[src/rtl/mul_pkg.sv]
// Shared constants and state encoding for the sequential 32x32 multiplier.
package mul_pkg;

    localparam int WIDTH = 32;
    localparam int CNT_W = 6;

    localparam logic [CNT_W-1:0] LAST_STEP = CNT_W'(WIDTH - 1);

    typedef enum logic [1:0] {
        IDLE = 2'd0,
        RUN  = 2'd1,
        DONE = 2'd2
    } state_t;

endpackage

[src/rtl/Add32.sv]
// 32-bit carry-lookahead adder: 4-bit lookahead groups chained by group
// generate/propagate, exporting the overall generate and propagate so the
// caller forms its own carry-out.
module Add32
    import mul_pkg::*;
(
    input  logic [WIDTH-1:0] a_i,
    input  logic [WIDTH-1:0] b_i,
    input  logic             carry_in_i,
    output logic [WIDTH-1:0] sum_o,
    output logic             g_out_o,
    output logic             p_out_o
);

    // Returns {group generate, group propagate, sum} for x + y + cin.
    function automatic logic [WIDTH+1:0] claAdd(
        input logic [WIDTH-1:0] x,
        input logic [WIDTH-1:0] y,
        input logic             cin
    );
        logic [WIDTH-1:0] g;
        logic [WIDTH-1:0] p;
        logic [WIDTH-1:0] s;
        logic [3:0]       gk;
        logic [3:0]       pk;
        logic [3:0]       ck;
        logic             c;
        logic             gg;
        logic             pg;
        logic             gAll;
        logic             pAll;
        g    = x & y;
        p    = x ^ y;
        s    = '0;
        c    = cin;
        gAll = 1'b0;
        pAll = 1'b1;
        for (int k = 0; k < WIDTH / 4; k++) begin
            gk    = g[4*k +: 4];
            pk    = p[4*k +: 4];
            ck[0] = c;
            ck[1] = gk[0] | (pk[0] & c);
            ck[2] = gk[1] | (pk[1] & gk[0]) | (pk[1] & pk[0] & c);
            ck[3] = gk[2] | (pk[2] & gk[1]) | (pk[2] & pk[1] & gk[0])
                  | (pk[2] & pk[1] & pk[0] & c);
            gg    = gk[3] | (pk[3] & gk[2]) | (pk[3] & pk[2] & gk[1])
                  | (pk[3] & pk[2] & pk[1] & gk[0]);
            pg    = &pk;
            s[4*k +: 4] = pk ^ ck;
            c    = gg | (pg & c);
            gAll = gg | (pg & gAll);
            pAll = pAll & pg;
        end
        return {gAll, pAll, s};
    endfunction

    // Purely combinational sum plus whole-word generate/propagate.
    always_comb begin
        {g_out_o, p_out_o, sum_o} = claAdd(a_i, b_i, carry_in_i);
    end

endmodule

[src/rtl/mul32_seq.sv]
// Unsigned 32x32->64 shift-and-add multiplier. One partial product per clock
// goes through the shared Add32; the carry-out lands in the top bit of hi so
// the full 64-bit result is exact.
module mul32_seq
    import mul_pkg::*;
(
    input  logic               clk,
    input  logic               rst,
    input  logic               in_valid,
    output logic               in_ready,
    input  logic [WIDTH-1:0]   a,
    input  logic [WIDTH-1:0]   b,
    output logic               out_valid,
    input  logic               out_ready,
    output logic [2*WIDTH-1:0] product,
    output logic               busy
);

    localparam logic ADD_CIN = 1'b0;

    state_t             state_q, state_d;
    logic [CNT_W-1:0]   cnt_q, cnt_d;
    logic [WIDTH-1:0]   mcand_q, mcand_d;
    logic [WIDTH-1:0]   hi_q, hi_d;
    logic [WIDTH-1:0]   lo_q, lo_d;

    logic [WIDTH-1:0]   addend;
    logic [WIDTH-1:0]   sum;
    logic               gOut;
    logic               pOut;
    logic               stepCarry;

    // The multiplicand is added only when the multiplier bit now in lo[0] is set.
    always_comb begin
        addend    = lo_q[0] ? mcand_q : '0;
        stepCarry = gOut | (pOut & ADD_CIN);
    end

    Add32 u_add (
        .a_i        (hi_q),
        .b_i        (addend),
        .carry_in_i (ADD_CIN),
        .sum_o      (sum),
        .g_out_o    (gOut),
        .p_out_o    (pOut)
    );

    // Next-state logic: load on accept, shift {carry, sum, lo} right each RUN step.
    always_comb begin
        state_d = state_q;
        cnt_d   = cnt_q;
        mcand_d = mcand_q;
        hi_d    = hi_q;
        lo_d    = lo_q;
        case (state_q)
            IDLE: begin
                if (in_valid) begin
                    mcand_d = a;
                    hi_d    = '0;
                    lo_d    = b;
                    cnt_d   = '0;
                    state_d = RUN;
                end
            end
            RUN: begin
                hi_d  = {stepCarry, sum[WIDTH-1:1]};
                lo_d  = {sum[0], lo_q[WIDTH-1:1]};
                cnt_d = cnt_q + 1'b1;
                if (cnt_q == LAST_STEP) begin
                    state_d = DONE;
                end
            end
            DONE: begin
                if (out_ready) begin
                    state_d = IDLE;
                end
            end
            default: begin
                state_d = IDLE;
            end
        endcase
    end

    // State and datapath registers; reset abandons any operation in progress.
    always_ff @(posedge clk) begin
        if (rst) begin
            state_q <= IDLE;
            cnt_q   <= '0;
            mcand_q <= '0;
            hi_q    <= '0;
            lo_q    <= '0;
        end else begin
            state_q <= state_d;
            cnt_q   <= cnt_d;
            mcand_q <= mcand_d;
            hi_q    <= hi_d;
            lo_q    <= lo_d;
        end
    end

    assign in_ready  = (state_q == IDLE);
    assign out_valid = (state_q == DONE);
    assign busy      = (state_q == RUN) || (state_q == DONE);
    assign product   = {hi_q, lo_q};

endmodule
[config.mk]
export PLATFORM = ihp-sg13g2
export DESIGN_NAME = mul32_seq
export DESIGN_NICKNAME = d
export VERILOG_FILES = /design/src/rtl/mul_pkg.sv /design/src/rtl/Add32.sv /design/src/rtl/mul32_seq.sv
export SDC_FILE = /design/constraint.sdc
export NUM_CORES = 1
export LEC_CHECK = 0
export ABC_AREA = 1
export BUFFER_PORTS_ARGS = -buffer_cell sg13g2_buf_2
export CORE_UTILIZATION = 25
export DETAILED_ROUTE_END_ITERATION = 7
export SETUP_SLACK_MARGIN = 0.4
export SYNTH_ARGS = -nofsm -noshare
export SYNTH_HDL_FRONTEND = slang
export SYNTH_SLANG_ARGS = --single-unit
[constraint.sdc]
create_clock -name clk -period 4.1 [get_ports clk]
set_clock_uncertainty 0.1 [all_clocks]
set_input_delay 0.41 -clock clk [delete_from_list [all_inputs] [get_ports clk]]
set_output_delay 0.41 -clock clk [all_outputs]
set_load 0.005 [all_outputs]
==> key figures <==
Worst setup path
  – CP max stage delay: about 0.22 ns
  – Crit-path max FO: 7
  – Worst r2r dst: hi_q[31]
  – Critical Path RT: roughly 4.2 ns
  – Crit path to: hi_q[31]
  – R2R setup slack: between 0.4 and 0.5 ns
  – Crit path from: lo_q[0]
  – Setup CP Type: flip-flop to flip-flop
  – Crit-path slowest cell: dfrbpq_2
  – CP startpoint kind: flip-flop
  – Crit. End Element: flip-flop
  – R2r worst-path depth: 52
  – Reg2reg start: lo_q[0]
  – Most frequent CP cell: nand2_2
  – Worst EP arrival: ~3.7 ns

Drt
  – Routed wire per std cell: roughly 22 um
  – Via density per instance: 5.31
  – Initial DRC Count: 158
  – Routed Antenna Nets: 0
  – DRT Wirelength: ~23000 um
  – First-pass DRT Iterations: 4
  – Total number of vias: 5394
  – DR DRC count: 0

Synthesis
  – Unique masters post-synth: 22
  – Synth warn: 1
  – Synth Instances: 711
  – Synth top area share: about half
  – Post-Syn Area: roughly 0.010 mm^2
  – Largest cells by area after synthesis: dfrbpq_1 (49%), a21oi_1 (17%), o21ai_1 (7.9%)
  – Post-synth top area cell: dfrbpq_1
  – Number of synthesized register bits: about 100
  – Sequential fraction of the synthesis area: 48.8%
  – Syn Area/Cell: approximately 15 um^2

Place
  – Gpl congestion: about 0.54
  – Port bufs: around 130
  – Dpl hpwl: 18000 um
  – Placed Cells: 965

Global route
  – GRT Overall Usage: 5.21%
  – Initial antenna violation count: 0
  – Vias in the first global route: between 5k and 6k
  – Largest net degree at the start of global routing: 17
  – First-pass GRT wire length: about 34000 um
  – Congestion Overflow GR: 0

Clock network
  – Clk buf depth: 2
  – Clk sink count: between 100 and 150
  – CTS tree: done
  – Clock-pin slew on the worst setup and hold paths: roughly 0.030 ns
  – Clock Root Buffer: buf_8
  – Skew-Pair Late Insertion Delay: approximately 0.30 ns
  – H-tree Lvls: 4
  – CTS Hold Bufs: 0
  – Cts bufs inserted: 17

Die
  – Die W: 239 um
  – Core ar.: between 0.04 and 0.05 mm^2
  – Die Area: ~0.057 mm^2
  – I/O Pins: between 100 and 150
  – Num rows: between 50 and 60
  – N_taps: 0
  – Starting Density: 25.5%
  – Chip height: between 200 and 250 um

STA
  – Setup_tns: 0 ns
  – Fin. max-slew vios: 0
  – Final setup violation count: 0
  – Final hold violation count: 0
  – Worst rel slew slack: 85.2%
  – FMAX: 275 MHz
  – Period minus WS final: around 3.6 ns
  – Fin crit share: about nine tenths
  – Worst Tran Pin Value: roughly 0.37 ns
  – RSZ-0062 raised after global routing: yes
  – Max-fanout violation count: 1

Job
  – Max-cap violations: 0

Cells and area
  – Area Overhead vs Synth: 28.9%
  – Register area: just over 0.005 mm^2
  – Multi-input gate area: ~0.0047 mm^2
  – Layout Nets: 1078
  – Antenna cells: 0
  – Fin cells: around 1k
  – Share of cells above drive strength 1: a little over 20%
  – Fillers: 2765

Status
  – Outcome: finished with violations
  – Failing checks: max-fanout violations

Pwr
  – Pleak: between 1500 and 2000 nW
  – Power density over the cells: 191 mW/mm^2
  – VDD IR-drop max: 3.92 mV

Hold path
  – Worst min path class: flip-flop to flip-flop
==> logic make-up after synthesis <==
family | synth area share, %
DFF | 48.8
xor gates and xnor gates | 0.417
and+or+nand+nor | 19.4
AOI/OAI and AO/OA | 24.7
buffers and inverters | 6.62
other | 0.0695
==> cell type report <==
class / count / share of cell area (%)
flip-flops and latches: 104 / 37.9
multi-input cells: 506 / 34.6
inverters: 54 / 2.18
repair buffers: 223 / 13.9
clock inverters: 8 / 0.324
tie cells: 104 / 5.61
clock buffers: 17 / 5.57
==> routing by layer <==
metal / GRT usage (%) / wire, um / vias to the layer above
Metal5: 0 / 6 / -
Metal4: 0 / 343 / 2
Metal3: 8.74 / 10200 / 60
Metal2: 12.5 / 12000 / 2332
Metal1: - / - / 3000
==> what timing repair did <==
| action | in CTS | in global routing |
|---|---|---|
| endpoints found under the hold margin | 0 | 0 |
| resized for setup | 2 | 1 |
| setup endpoints to repair | 3 | 6 |
| setup buffers | 3 | 23 |
| pin swaps | 2 | 4 |
==> cell usage after synthesis, drive strengths merged <==
| master | count |
|---|---|
| a21oi | 193 |
| and2 | 1 |
| buf | 46 |
| dfrbpq | 104 |
| inv | 54 |
| nand2 | 90 |
| nand2b | 4 |
| nand3 | 41 |
| nand3b | 6 |
| nor2 | 13 |
| nor2b | 54 |
| nor3 | 9 |
| nor4 | 1 |
| o21ai | 91 |
| tiehi | 1 |
| xnor2 | 3 |
==> critical path, delay by kind of cell (launching register included) <==
family             cells  cell delay, ns
AOI/OAI and AO/OA      2            0.21
and+or+nand+nor       50            2.96
DFF                    1            0.22
==> cell usage in the layout (no fill, tap or decap), types with 3 or more instances in the layout <==
cell / count
buf_2: 134
o21ai_1: 91
nor2b_2: 18
nor2b_1: 36
inv_1: 62
xnor2_1: 3
a21oi_1: 192
nand2b_1: 4
nand2_2: 38
dfrbpq_1: 103
nor2_1: 13
nand3_1: 41
nand3b_1: 6
nor3_1: 9
buf_1: 88
tiehi: 104
nand2_1: 52
buf_16: 16
==> worst min path at each step <==
stage / from / end / slack, ns / depth (start not counted)
4_1_cts: a[4] / mcand_q[4] / 0.19 / 3
6_report: cnt_q[1] / cnt_q[1] / 0.19 / 2
3_3_place_gp: cnt_q[1] / cnt_q[1] / 0.17 / 2
5_1_grt: a[7] / mcand_q[7] / 0.19 / 3
2_1_floorplan: cnt_q[1] / cnt_q[1] / 0.16 / 2
3_5_place_dp: cnt_q[1] / cnt_q[1] / 0.18 / 2
==> through the flow <==
stage	util [%]	setup WS (ns)	hold slack (ns)	cell area, um^2	power [W]
after floorplan	-	0.646	0.165	11200	0.00159
after global placement	30.5	0.383	0.174	12500	0.00168
after detailed placement	30.5	0.283	0.184	12500	0.00168
after CTS	32.5	0.411	0.192	13300	0.00261
after global routing	32.9	0.126	0.191	13500	0.00268
final	32.9	0.470	0.192	13500	0.00258
==> registers in the layout (all words and copies together) (netlist names) <==
name	flops
hi_q	32
state_q	2
lo_q	32
cnt_q	6
mcand_q	32
==> power by group <==
group / total [W] / internal [W] / switching, W
Clock: 0.000909 / 0.000590 / 0.000317
Combinational: 0.000199 / 0.0000785 / 0.000121
Sequential: 0.00147 / 0.00144 / 0.0000287
Power figures use the tool's default switching activity.
